===== config.mk =====
export PLATFORM = ihp-sg13g2
export DESIGN_NAME = la_phasegen2
export DESIGN_NICKNAME = d
export VERILOG_FILES = /design/src/rtl/la_phasegen2.sv
export SDC_FILE = /design/constraint.sdc
export NUM_CORES = 1
export LEC_CHECK = 0
export BUFFER_PORTS_ARGS = -buffer_cell sg13g2_buf_2
export CAP_MARGIN = 20
export CORE_MARGIN = 24
export CORE_UTILIZATION = 50
export CTS_CLUSTER_SIZE = 8
export DETAILED_ROUTE_END_ITERATION = 7
export PLACE_DENSITY_LB_ADDON = 0.1
export SYNTH_ARGS = -nofsm -noshare
export SYNTH_HDL_FRONTEND = slang
export SYNTH_SLANG_ARGS = --single-unit
export TNS_END_PERCENT = 30

===== constraint.sdc =====
create_clock -name clk -period 2.25 [get_ports clk]
set_input_delay 0.225 -clock clk [delete_from_list [all_inputs] [get_ports clk]]
set_output_delay 0.225 -clock clk [all_outputs]
set_load 0.02 [all_outputs]

===== src/rtl/la_phasegen2.sv =====
// Two-phase non-overlapping latch-enable generator.
// Phase and gap lengths are sampled once per period and clamped to at least one cycle.
module la_phasegen2 #(
    parameter string       PROP = "DEFAULT",
    parameter int unsigned CW   = 4
) (
    input  logic          clk,
    input  logic          nreset,
    input  logic          en,
    input  logic [CW-1:0] hi_len,
    input  logic [CW-1:0] gap_len,
    output logic          ph1,
    output logic          ph2,
    output logic          busy,
    output logic          done
);

    typedef enum logic [2:0] {
        StIdle,
        StPh1,
        StGap1,
        StPh2,
        StGap2
    } state_e;

    state_e        state_q;
    logic [CW-1:0] cnt_q;
    logic [CW-1:0] hi_q;
    logic [CW-1:0] gap_q;

    // Counter reload value: a zero length behaves like a length of one.
    function automatic logic [CW-1:0] len_m1(input logic [CW-1:0] len);
        return (len == '0) ? '0 : len - 1'b1;
    endfunction

    always_ff @(posedge clk or negedge nreset) begin
        if (!nreset) begin
            state_q <= StIdle;
            cnt_q   <= '0;
            hi_q    <= '0;
            gap_q   <= '0;
            ph1     <= 1'b0;
            ph2     <= 1'b0;
            busy    <= 1'b0;
            done    <= 1'b0;
        end else begin
            done <= 1'b0;
            unique case (state_q)
                StIdle: begin
                    if (en) begin
                        state_q <= StPh1;
                        hi_q    <= hi_len;
                        gap_q   <= gap_len;
                        cnt_q   <= len_m1(hi_len);
                        ph1     <= 1'b1;
                        busy    <= 1'b1;
                    end
                end
                StPh1: begin
                    if (cnt_q == '0) begin
                        state_q <= StGap1;
                        cnt_q   <= len_m1(gap_q);
                        ph1     <= 1'b0;
                    end else begin
                        cnt_q <= cnt_q - 1'b1;
                    end
                end
                StGap1: begin
                    if (cnt_q == '0) begin
                        state_q <= StPh2;
                        cnt_q   <= len_m1(hi_q);
                        ph2     <= 1'b1;
                    end else begin
                        cnt_q <= cnt_q - 1'b1;
                    end
                end
                StPh2: begin
                    if (cnt_q == '0) begin
                        state_q <= StGap2;
                        cnt_q   <= len_m1(gap_q);
                        ph2     <= 1'b0;
                        // A one-cycle gap makes the first GAP2 cycle also the last one.
                        done    <= (len_m1(gap_q) == '0);
                    end else begin
                        cnt_q <= cnt_q - 1'b1;
                    end
                end
                StGap2: begin
                    if (cnt_q == '0) begin
                        if (en) begin
                            state_q <= StPh1;
                            hi_q    <= hi_len;
                            gap_q   <= gap_len;
                            cnt_q   <= len_m1(hi_len);
                            ph1     <= 1'b1;
                        end else begin
                            state_q <= StIdle;
                            cnt_q   <= '0;
                            busy    <= 1'b0;
                        end
                    end else begin
                        cnt_q <= cnt_q - 1'b1;
                        done  <= (cnt_q == CW'(1));
                    end
                end
                default: begin
                    state_q <= StIdle;
                    cnt_q   <= '0;
                    ph1     <= 1'b0;
                    ph2     <= 1'b0;
                    busy    <= 1'b0;
                end
            endcase
        end
    end

endmodule


* Word-level counts from Yosys, hierarchy flattened
Index checks and enable logic that the tools add are counted.
** Cells by class
- Add/subtract/negate cells :: 4
- Reduce and logical (&&, ||, !) cells :: 16
- Eq/ne operators :: 11
- Bitwise operators :: 3
- Mux-type cells :: 35
** Operators with widths (number)
- $mux W4 :: 12
- $logic_not A4 Y1 :: 5
- $pmux W4 S2 :: 2
- $pmux W4 S4 :: 1
- $sub A4 B1 Y4 const B :: 4
- $mux W3 :: 5
- $pmux W3 S5 :: 1
- $ne A2 B2 Y1 const B :: 6
- $mux W1 :: 10
- $eq A3 B2 Y1 const B :: 2
- $pmux W1 S3 :: 2
- $reduce_and A3 Y1 :: 2
- $reduce_or A3 Y1 :: 2
- $reduce_and A5 Y1 :: 1
- $eq A4 B1 Y1 const B :: 1
- $pmux W1 S4 :: 1
- $reduce_and A4 Y1 :: 1
- $reduce_or A2 Y1 :: 2
- $eq A3 B1 Y1 const B :: 1
- $eq A3 B3 Y1 const B :: 1
- $logic_not A3 Y1 :: 1
- $not A1 Y1 :: 3
- $pmux W1 S2 :: 1
- $reduce_and A2 Y1 :: 1
- $reduce_bool A2 Y1 :: 1
** Word-level totals
- Output and inout port bits :: 4
- Word-level logic and storage cells :: 77
- Register bits after elaboration :: 19

* Logic depth before layout (Yosys ltp)
Gate-level depths: netlist of the first run.
- Word-level depth :: 5
- Depth in mapped cells :: 8
- Gate-level depth less buffers :: 5

* Least setup slack after synthesis of the first run
OpenSTA, ideal clock, no wires.
- Kind :: reg2reg
- From :: register cnt_q[2]
- To :: register gap_q[2]
- Slack :: 1.212 ns
- Setup time :: 0.118 ns
- Cell stages (with the launch flop) :: 7
- Data required time :: 2.132 ns
- Data arrival time :: 0.920 ns
- Clock period less this slack :: 1.038 ns
- Cell sequence :: dfrbpq_1 or4_1 buf_4 nand2_2 nand3_1 buf_4 mux2_1
** On the way
- Cells in the longest elaborated chain, start to end :: 3
** RTL lines
- start, declared :: line 27 : logic [CW-1:0] cnt_q;
- start signal, assigned :: line 54 : cnt_q <= len_m1(hi_len);
- start signal, assigned :: line 62 : cnt_q <= len_m1(gap_q);
- start signal, assigned :: line 65 : cnt_q <= cnt_q - 1'b1;
- $logic_not A4 Y1 :: line 89 : if (cnt_q == '0) begin
- $ne A2 B2 Y1 (no line)
- $reduce_and A2 Y1 (no line)
- end signal, assigned :: line 53 : gap_q <= gap_len;
- end signal, assigned :: line 93 : gap_q <= gap_len;
- end, declared :: line 29 : logic [CW-1:0] gap_q;
No other way between the ends.
A chain may end at the register's enable or synchronous reset.

* Worst setup path in the final report of the first run
- From :: register cnt_q[0]
- To :: register gap_q[3]
Same word-level chain as after synthesis.

==> impl_results.md, run 1 <==
- Via density: 6.64
- Seq/Total Area, Yosys: 42.4%
- Worst EP arrival: 1.44 ns
- Crit end category: flop
- Status: completed
- Largest cells by area after synthesis: dfrbpq_1, mux2_1, o21ai_1
- WL Metal3: 1.72 mm
- Relative slew slack: 84.9%
- Via count: 1056
- Final TNS setup: 0 ns
- Synth unique cells: 31
- Final Util: 57.5%
- RSZ-0062 raised after global routing: no
- Tcrit/Tclk final: 60.5%
- Die X: 114 um
- Reg2Reg Depth: 6
- H-tree Lvls: 2
- Final setup viols: 0
- Final hold viol count: 0
- Total GRT Usage: 4.53%
- Total Wirelength: 3.98 mm
- Final min period: 1.36 ns
- Worst hold endpoint: gap_q[0]
- Share of cells above drive strength 1: 15.1%
- Setup CP Type: flop to flop
- Row cnt: 16
- P&R area growth vs syn: 4.88%
- Post-DP HPWL: 3.14 mm
- Die height: 114 um
- Ant. Diodes: 0
- Metal4 WL: 155 um
- Iteration-0 DRC Markers: 92
- Max-slew violations: 0
- Clock transition at path regs: 0.06 ns
- Post-synthesis instance area: 2200 sq um
- Top cells by count, synth: dfrbpq_1, o21ai_1, nor2_1
- Reg-to-reg startpoint: cnt_q[0]
- Top-Level Pins: 15
- Leakage: 116 nW
- Worst hold start: gap_len[0]
- # fillers: 231
- Clk buf depth: 2
- Fin nets: 171
- Multi-input gate area in the final layout: 1090 sq um
- Worst slack at placement: 0.911 ns
- Initial antenna violation count: 0
- Post-route worst setup slack: 0.889 ns
- Number of global-route vias before repair: 1069
- Mean Syn Cell Area: 16.0 sq um
- Ys Warns: 1
- Global placer's final weighted congestion: 0.467
- Synth Flop Type: dfrbpq_1
- Post-synth top area cell: dfrbpq_1
- Clock root buffer: buf_2
- Power per cell area: 614 nW/um^2
- Syn_nets: 148
- Share of the synthesized area in the top cell type: 42.4%
- Storage element area: 931 sq um
- RR Endpoint: gap_q[3]
- Worst Tran Pin Value: 0.378 ns
- Cts bufs inserted: 5
- Critical path launch point type: flop
- Synthesis-stage register bit count: 19
- Die area: 13100 sq um
- Largest net degree at the start of global routing: 9
- Well tap count: 0
- Grt ovf: 0
- CTS tree: done
- Hold Path Cell Cnt: 2
- Initial core utilization: 54.8%
- CTS hold repair buffers: 0
- Top-count cell post-synth: dfrbpq_1
- Worst-path fanout max: 8
- Mapped Cells: 137
- Post-cts sizing count: 0
- Skew final: 0.00803 ns
- Reg2reg setup slack: 0.89 ns
- Sink Count: 19
- Post-route ant nets: 0
- Setup Buffers After CTS: 0
- WL Metal2: 2.11 mm
- # DRC: 0
- Core Region: 4010 sq um
- Achievable Freq: 0.735 GHz
- DR WL/cell: 25.0 um
- Highest Signal Layer: Metal4
- Worst Path Required: 2.33 ns
- Max-fanout violation count: 0
- Worst skew pair latency: 0.20 ns
- Global-route wire length before repair: 6.33 mm
- Pre-Repair DR Iteration Count: 4
- IO Port Bufs: 14
- # Max-Cap Violations: 0
- Worst Hold Class: input pin to flop
- Peak supply drop: 3670 uV
## how the worst max path moves through the flow
stage	from	slack, ns	endpoint	cells after the start
global placement	cnt_q[0]	0.95	gap_q[2]	6
CTS	cnt_q[0]	0.90	gap_q[1]	6
detailed placement	cnt_q[0]	0.91	gap_q[1]	6
finish	cnt_q[0]	0.89	gap_q[3]	6
global route	cnt_q[0]	0.80	gap_q[2]	6
floorplan	cnt_q[2]	1.21	gap_q[2]	6
## routing by layer
layer / track usage, % / up-vias
Metal1: - / 541
Metal2: 11.4 / 480
Metal3: 7.20 / 35
Metal4: 0 / 0
Metal5: 0 / -
## kinds of logic after synthesis
kind of cell	after synthesis	synth area share (%)
and+or+nand+nor	57	23.8
AOI/OAI and AO/OA	35	16.3
DFF	19	42.4
buffers and inverters	14	7.85
muxes	10	8.35
xor gates and xnor gates	2	1.32
## stage by stage
stage          power (mW)  cell area [sq um]  std cells  hold slack [ns]
2_1_floorplan        1.21               2200        137            0.278
3_3_place_gp         1.28               2250        153            0.288
3_5_place_dp         1.29               2250        153            0.295
4_1_cts              1.41               2300        159            0.207
5_1_grt              1.51               2300        159            0.193
6_report             1.41               2300        159            0.213
## state kept, by name, indices dropped and copies added (netlist names)
| signal | count |
|---|---|
| gap_q | 4 |
| busy | 1 |
| ph2 | 1 |
| cnt_q | 4 |
| hi_q | 4 |
| state_q | 3 |
| ph1 | 1 |
| done | 1 |
## power breakdown
part           internal, mW  switching [mW]
Sequential            0.657           0.113
Combinational         0.256           0.268
Clock                0.0455          0.0734
Total                 0.958           0.454
## layout make-up
cell class	instances	area share (%)
flip-flops and latches	19	40.4
repair buffers	22	8.04
clock inverters	1	0.236
multi-input cells	104	47.4
clock buffers	5	1.97
inverters	8	1.89
## critical path, cell delays in order (launching register included)
cell and delay [ns]:
dfrbpq_1 0.22, buf_1 0.13, or4_1 0.27, nand2_2 0.08
nand3_1 0.19, buf_1 0.20, mux2_1 0.16
## cells in the final DEF (no fill, tap or decap)
| master | count |
|---|---|
| dfrbpq_1 | 19 |
| and3_1 | 1 |
| o21ai_1 | 17 |
| mux2_1 | 9 |
| a21oi_1 | 6 |
| or4_1 | 1 |
| a221oi_1 | 4 |
| or2_1 | 3 |
| xor2_1 | 1 |
| a22oi_1 | 6 |
| nor3_2 | 1 |
| nor3_1 | 6 |
| nand3b_1 | 1 |
| nand2b_1 | 5 |
| xnor2_1 | 1 |
| nand2_2 | 1 |
| nor2b_1 | 8 |
| nor4_1 | 2 |
| and2_1 | 3 |
| or2_2 | 1 |
| nor2_1 | 12 |
| nor4_2 | 1 |
| nand2_1 | 7 |
| mux2_2 | 1 |
| buf_2 | 19 |
| nand3_1 | 4 |
| buf_1 | 8 |
| inv_1 | 9 |
| a21o_1 | 2 |
Note: power is estimated with default switching activity, not from simulation.
==> run 2: changes to the inputs <==
==> constraint.sdc (replaced) <==
create_clock -name clk -period 1.15 [get_ports clk]
set_input_delay 0.115 -clock clk [delete_from_list [all_inputs] [get_ports clk]]
set_output_delay 0.115 -clock clk [all_outputs]
set_load 0.02 [all_outputs]
==> run 2 against run 1 <==
Net effect:
- sequential share of layout area decreased by 1.7 points
- routed wire length is 3.6% higher
- fmax grew 24%
- global-route usage is 0.27 points higher
- clock skew up 0.0061 ns
- critical path type unchanged
- critical endpoint is now cnt_q[1]
- largest power group unchanged
==> impl_results.md, run 2 (synthesis gave the netlist of run 1 again) <==
- Core Region: 4010 sq um (unchanged)
- Final setup viols: 0 (unchanged)
- Worst Tran Pin Value: 0.226 ns (-0.151 ns)
- GR Layer Usage Metal3: 7.94% (+0.74 points)
- Top flop regs: cnt_q (4), gap_q (4), hi_q (4)
- Post-route worst setup slack: 0.0485 ns (-0.840 ns)
- CTS tree: done
- Final Util: 60.4% (+2.9 points)
- Cts bufs inserted: 5 (unchanged)
- Metal4 Use GR: 0% (unchanged)
- Ant. Diodes: 0 (unchanged)
- Reg2Reg Depth: 6 (unchanged)
- Via count: 1098 (+4.0%)
- Via density: 6.35 (-4.4%)
- Die height: 114 um (unchanged)
- Final min period: 1.10 ns (-0.260 ns)
- IO Port Bufs: 14 (unchanged)
- Total Wirelength: 4.12 mm (+3.6%)
- Share of cells above drive strength 1: 18.5% (+3.4 points)
- Setup CP Type: flop to flop
- H-tree Lvls: 2 (unchanged)
- GR peak layer: Metal2
- Worst-path fanout max: 4 (-4)
- Final hold viol count: 0 (unchanged)
- Top-Level Pins: 15 (unchanged)
- Worst EP arrival: 1.16 ns (-0.28 ns)
- Most frequent CP cell: a22oi_1
- Max-slew violations: 0 (unchanged)
- Worst hold start: gap_len[2]
- RSZ-0062 raised after global routing: yes
- Die area: 13100 sq um (unchanged)
- Grt ovf: 0 (unchanged)
- Initial antenna violation count: 0 (unchanged)
- Worst path cell trace: or4_1 > buf_1 > nor2_1 > a22oi_1 > and3_1 > a22oi_1
- Skew final: 0.0141 ns (+0.00609 ns)
- Crit end category: flop
- Worst Hold Slack: 0.0984 ns (-0.114 ns)
- Largest net degree at the start of global routing: 9 (unchanged)
- Hold Path Cell Cnt: 2 (unchanged)
- Initial core utilization: 54.8% (unchanged)
- Critical path launch point type: flop
- Worst Path Required: 1.21 ns (-1.12 ns)
- Buf+Inv Stages, Crit Path: 1 (-1)
- Clk buf depth: 2 (unchanged)
- Crit path largest cell delay: 0.28 ns (about the same)
- Row cnt: 16 (unchanged)
- Die X: 114 um (unchanged)
- Well tap count: 0 (unchanged)
- Worst hold endpoint: gap_q[2]
- Sink Count: 19 (unchanged)
- Post-route ant nets: 0 (unchanged)
- Slowest-stage cell, CP: or4_1
- RR Endpoint: cnt_q[1]
- Power per cell area: 1190 nW/um^2 (+94%)
- Reg2reg setup slack: 0.05 ns (-0.84 ns)
- Clock transition at path regs: 0.07 ns (about the same)
- Status: completed
- Most common cell after layout, fill and taps aside: buf_2
- Largest delay share family, worst path: simple AND/OR/NAND/NOR gates
- Post-DP HPWL: 3.25 mm (+3.5%)
- Fin nets: 185 (+8.2%)
- Total GRT Usage: 4.80% (+0.27 points)
- Pre-Repair DR Iteration Count: 4 (unchanged)
- Max-fanout violation count: 0 (unchanged)
- P&R area growth vs syn: 10.2%
- Worst Hold Class: input pin to flop
- Iteration-0 DRC Markers: 123 (+34%)
- Commonest non-fill, non-tap cells in the layout: buf_2, buf_1, o21ai_1
- Leakage: 108 nW (-7.7%)
- Global placer's final weighted congestion: 0.458 (-1.9%)
- # Max-Cap Violations: 0 (unchanged)
- Relative slew slack: 91.0% (+6.0 points)
- DR WL/cell: 23.8 um (-4.8%)
- Metal2 Resource Use GR: 11.7% (+0.30 points)
- Worst skew pair latency: 0.20 ns (about the same)
- Number of global-route vias before repair: 1085 (+1.5%)
- Global-route wire length before repair: 6.70 mm (+5.8%)
- CTS hold repair buffers: 0 (unchanged)
- Tcrit/Tclk final: 95.8% (+35 points)
- # DRC: 0 (unchanged)
- Clock root buffer: buf_2
- Worst slack at placement: 0.0444 ns (-0.866 ns)
- Peak supply drop: 6870 uV (+87%)
- Reg-to-reg startpoint: cnt_q[1]
- Achievable Freq: 0.908 GHz (+24%)
-- run 2: worst max-delay path by stage --
stage / startpoint / slack [ns] / depth (start not counted) / to
final: cnt_q[1] / 0.05 / 6 / cnt_q[1]
after global routing: cnt_q[1] / -0.02 / 5 / cnt_q[1]
after CTS: cnt_q[2] / 0.02 / 5 / cnt_q[2]
after detailed placement: cnt_q[2] / 0.04 / 5 / cnt_q[2]
after global placement: state_q[0] / 0.07 / 6 / cnt_q[3]
after floorplan: cnt_q[2] / 0.11 / 6 / gap_q[2]
-- run 2: stage by stage --
step	area (sq um)	setup TNS [ns]	total power, mW	std cells
after floorplan	2200	0	2.37	137
after global placement	2320	0	2.56	162
after detailed placement	2320	0	2.59	162
after CTS	2370	0	2.83	168
after global routing	2420	-0.0626	3.09	173
final	2420	0	2.88	173
-- run 2: final cells by class --
class	instances	area, sq um
sequential	19	938
clock buffer	5	45.4
inverter	8	43.5
multi-input combinational	104	1100
clock inverter	1	5.44
fill	228	1590
timing repair buffer	36	292
-- run 2: timing repair --
| action | in CTS | in global routing |
|---|---|---|
| setup buffers | 0 | 5 |
| endpoints found under the hold margin | 0 | 0 |
| setup endpoints to repair | 0 | 12 |
| gates resized for setup | 0 | 6 |
-- run 2: routing by layer --
metal	part of all wire, %	wire (um)
Metal5	0	0
Metal4	2.4	97
Metal3	45	1850
Metal2	53	2180
-- run 2: report_power, final --
part | internal, mW | total [mW] | switching (mW)
logic | 0.562 | 1.15 | 0.589
registers | 1.30 | 1.49 | 0.194
clock network | 0.0894 | 0.241 | 0.152
total | 1.95 | 2.88 | 0.935
==> run 3: changes to the inputs <==
--- a/config.mk
+++ b/config.mk
@@ -5,6 +5,7 @@
 export SDC_FILE = /design/constraint.sdc
 export NUM_CORES = 1
 export LEC_CHECK = 0
+export ABC_AREA = 1
 export BUFFER_PORTS_ARGS = -buffer_cell sg13g2_buf_2
 export CAP_MARGIN = 20
 export CORE_MARGIN = 24
==> run 3 against run 2 <==
Net effect:
- register-to-register slack better by 0.02 ns
- largest power group unchanged
- combinational power about the same
- die area down 2.7%
- largest cell class unchanged
==> impl_results.md, run 3 <==
- Status: completed
- Worst-path fanout max: 6 (+2)
- Initial antenna violation count: 0 (unchanged)
- Net Sw Frac: 35.1% (+2.6 points)
- Worst Hold Class: input pin to flop
- Worst Path Required: 1.23 ns (+0.02 ns)
- Worst Tran Pin Value: 0.227 ns (+0.0000508 ns)
- Worst Hold Slack: 0.0829 ns (-0.0155 ns)
- Worst path cell trace: nor2_2 > xnor2_1 > nand2_1 > nand2_1 > inv_1 > o21ai_1 > o21ai_1
- Post-route ant nets: 0 (unchanged)
- Post-DP HPWL: 2.82 mm (-13%)
- Mean Syn Cell Area: 13.0 sq um (-19%)
- Mapped Cells: 161 (+18%)
- DR WL/cell: 19.0 um (-20%)
- Metal4 WL: 154 um (+59%)
- Skew final: 0.00937 ns (-0.00475 ns)
- Psw: 0.999 mW (+6.9%)
- IO Port Bufs: 14 (unchanged)
- Internal power: 1.85 mW (-5.0%)
- Multi-input gate area in the final layout: 1020 sq um (-7.0%)
- # fillers: 226 (-0.88%)
- Top-count cell post-synth: nand2_1
- Total GRT Usage: 4.41% (-0.39 points)
- Critical path launch point type: flop
- Post-synthesis instance area: 2100 sq um (-4.5%)
- Final hold viol count: 0 (unchanged)
- Clock transition at path regs: 0.07 ns (about the same)
- Ant. Diodes: 0 (unchanged)
- Ys Warns: 1 (unchanged)
- Sink Count: 19 (unchanged)
- WL Metal2: 1.96 mm (-10%)
- Worst skew pair latency: 0.20 ns (about the same)
- Storage element area: 934 sq um (-0.39%)
- Final min period: 1.08 ns (-0.0202 ns)
- Clock root buffer: buf_2
- Largest net degree at the start of global routing: 9 (unchanged)
- Crit path largest cell delay: 0.22 ns (-0.06 ns)
- Total chip power: 2.85 mW (-1.2%)
- Row cnt: 16 (unchanged)
- Power per cell area: 1200 nW/um^2 (+0.49%)
- Die X: 113 um (-1.3%)
- Number of global-route vias before repair: 1136 (+4.7%)
- Max-slew violations: 0 (unchanged)
- Synth Flop Type: dfrbpq_1
- Combinational power share: 41.1% (+1.2 points)
- Synthesis-stage register bit count: 19 (unchanged)
- Slowest-stage cell, CP: dfrbpq_2
- Largest cells by area after synthesis: dfrbpq_1, nand2_1, o21ai_1
- Post-route worst setup slack: 0.0687 ns (+0.0202 ns)
- Total Wirelength: 3.71 mm (-10%)
- Relative slew slack: 91.0% (about the same)
- # DRC: 0 (unchanged)
- CTS hold repair buffers: 0 (unchanged)
- Cts bufs inserted: 5 (unchanged)
- Setup CP Type: flop to flop
- Core Region: 3890 sq um (-2.9%)
- Clk buf depth: 2 (unchanged)
- Peak supply drop: 11300 uV (+64%)
- Top-Level Pins: 15 (unchanged)
- Max-fanout violation count: 0 (unchanged)
- Syn_nets: 172 (+16%)
- Clock power frac: 8.2% (-0.2 points)
- Leakage: 102 nW (-5.2%)
- Fin nets: 207 (+12%)
- Crit end category: flop
- Share of the synthesized area in the top cell type: 44.4% (+2.0 points)
- Initial core utilization: 53.9% (-0.93 points)
- Global placer's final weighted congestion: 0.472 (+3.2%)
- # Max-Cap Violations: 0 (unchanged)
- CTS tree: done
- H-tree Lvls: 2 (unchanged)
- Top flop regs: cnt_q (4), gap_q (4), hi_q (4)
- Pre-Repair DR Iteration Count: 4 (unchanged)
- Final setup viols: 0 (unchanged)
- Commonest non-fill, non-tap cells in the layout: nand2_1, nor2_1, o21ai_1
- Die height: 113 um (-1.3%)
- Global-route wire length before repair: 6.21 mm (-7.2%)
- Top cells by count, synth: nand2_1, nor2_1, o21ai_1
- Iteration-0 DRC Markers: 88 (-28%)
- Die area: 12700 sq um (-2.7%)
- Seq/Total Area, Yosys: 44.4% (+2.0 points)
- Worst slack at placement: 0.0171 ns (-0.0273 ns)
- Well tap count: 0 (unchanged)
- RSZ-0062 raised after global routing: yes
- Synth unique cells: 19 (-39%)
- P&R area growth vs syn: 13.6%
- Post-synth top area cell: dfrbpq_1
- Tcrit/Tclk final: 94.0% (-1.8 points)
- Achievable Freq: 0.925 GHz (+1.9%)
- Via count: 1087 (-1.0%)
- Grt ovf: 0 (unchanged)
- Reg power frac: 50.7% (-1.0 points)
- Share of cells above drive strength 1: 15.9% (-2.6 points)
- Worst EP arrival: 1.16 ns (about the same)
- Most common cell after layout, fill and taps aside: nand2_1
- WL Metal3: 1.59 mm (-14%)
- Via density: 5.57 (-12%)
==> run 3: logic make-up (layout without fill, tap and decap cells) <==
kind of cell    count (synthesis)  in the layout  share of synthesized area (%)
buf+inv                        23             57                           7.10
simple gates                   85             85                           32.0
xor+xnor                        5              5                           3.46
compound gates                 29             29                           13.0
flops                          19             19                           44.4
==> run 3: final cells by class <==
cell class / instances / share of cell area (%)
inverters: 22 / 5.26
clock inverters: 1 / 0.229
multi-input cells: 119 / 42.8
repair buffers: 29 / 10.5
flip-flops and latches: 19 / 39.3
clock buffers: 5 / 1.91
==> run 3: per-stage QoR <==
step	utilization (%)	area, sq um	instances	TNS, ns
after floorplan	-	2100	161	0
after global placement	57.9	2250	181	0
after detailed placement	57.9	2250	181	0
after CTS	59.6	2320	189	0
after global routing	61.2	2380	195	-0.0842
final	61.2	2380	195	0
==> run 3: worst paths after layout <==
kind                       startpoint    endpoint  slack, ns  depth (start not counted)
max in group asynchronous      nreset        busy       0.73                          2
max reg2reg                state_q[1]  state_q[1]       0.07                          7
max                        state_q[1]  state_q[1]       0.07                          7
min                        gap_len[0]    gap_q[0]       0.08                          3
min in group asynchronous      nreset     hi_q[1]       0.13                          1
min reg2reg                      busy        busy       0.30                          2
==> run 3: repair_timing <==
action                                  in CTS  in global routing
endpoints found under the hold margin        0                  0
endpoints found under the setup margin       3                 15
resized for setup                            1                  5
setup buffers                                2                  7
pin swaps                                    1                  2
==> run 3: power by group through the flow <==
stage / Clock, mW / Combinational, mW / Sequential (mW)
3_3_place_gp: 0 / 1.05 / 1.45
3_5_place_dp: 0 / 1.06 / 1.46
5_1_grt: 0.272 / 1.34 / 1.48
4_1_cts: 0.239 / 1.10 / 1.44
6_report: 0.233 / 1.17 / 1.44
2_1_floorplan: 0 / 0.813 / 1.45
==> run 3: worst max-delay path: cells and delay by family, from the launching register on <==
| family | cells | cell delay (ns) |
|---|---|---|
| simple gates | 3 | 0.33 |
| compound gates | 2 | 0.13 |
| buf+inv | 1 | 0.09 |
| xor+xnor | 1 | 0.18 |
| flops | 1 | 0.22 |
==> run 3: per-layer routing <==
layer / vias up / track usage (%) / part of all wire, %
Metal5: - / 0 / 0
Metal4: 0 / 0.228 / 4.2
Metal3: 38 / 6.90 / 43
Metal2: 457 / 11.0 / 53
Metal1: 592 / - / -
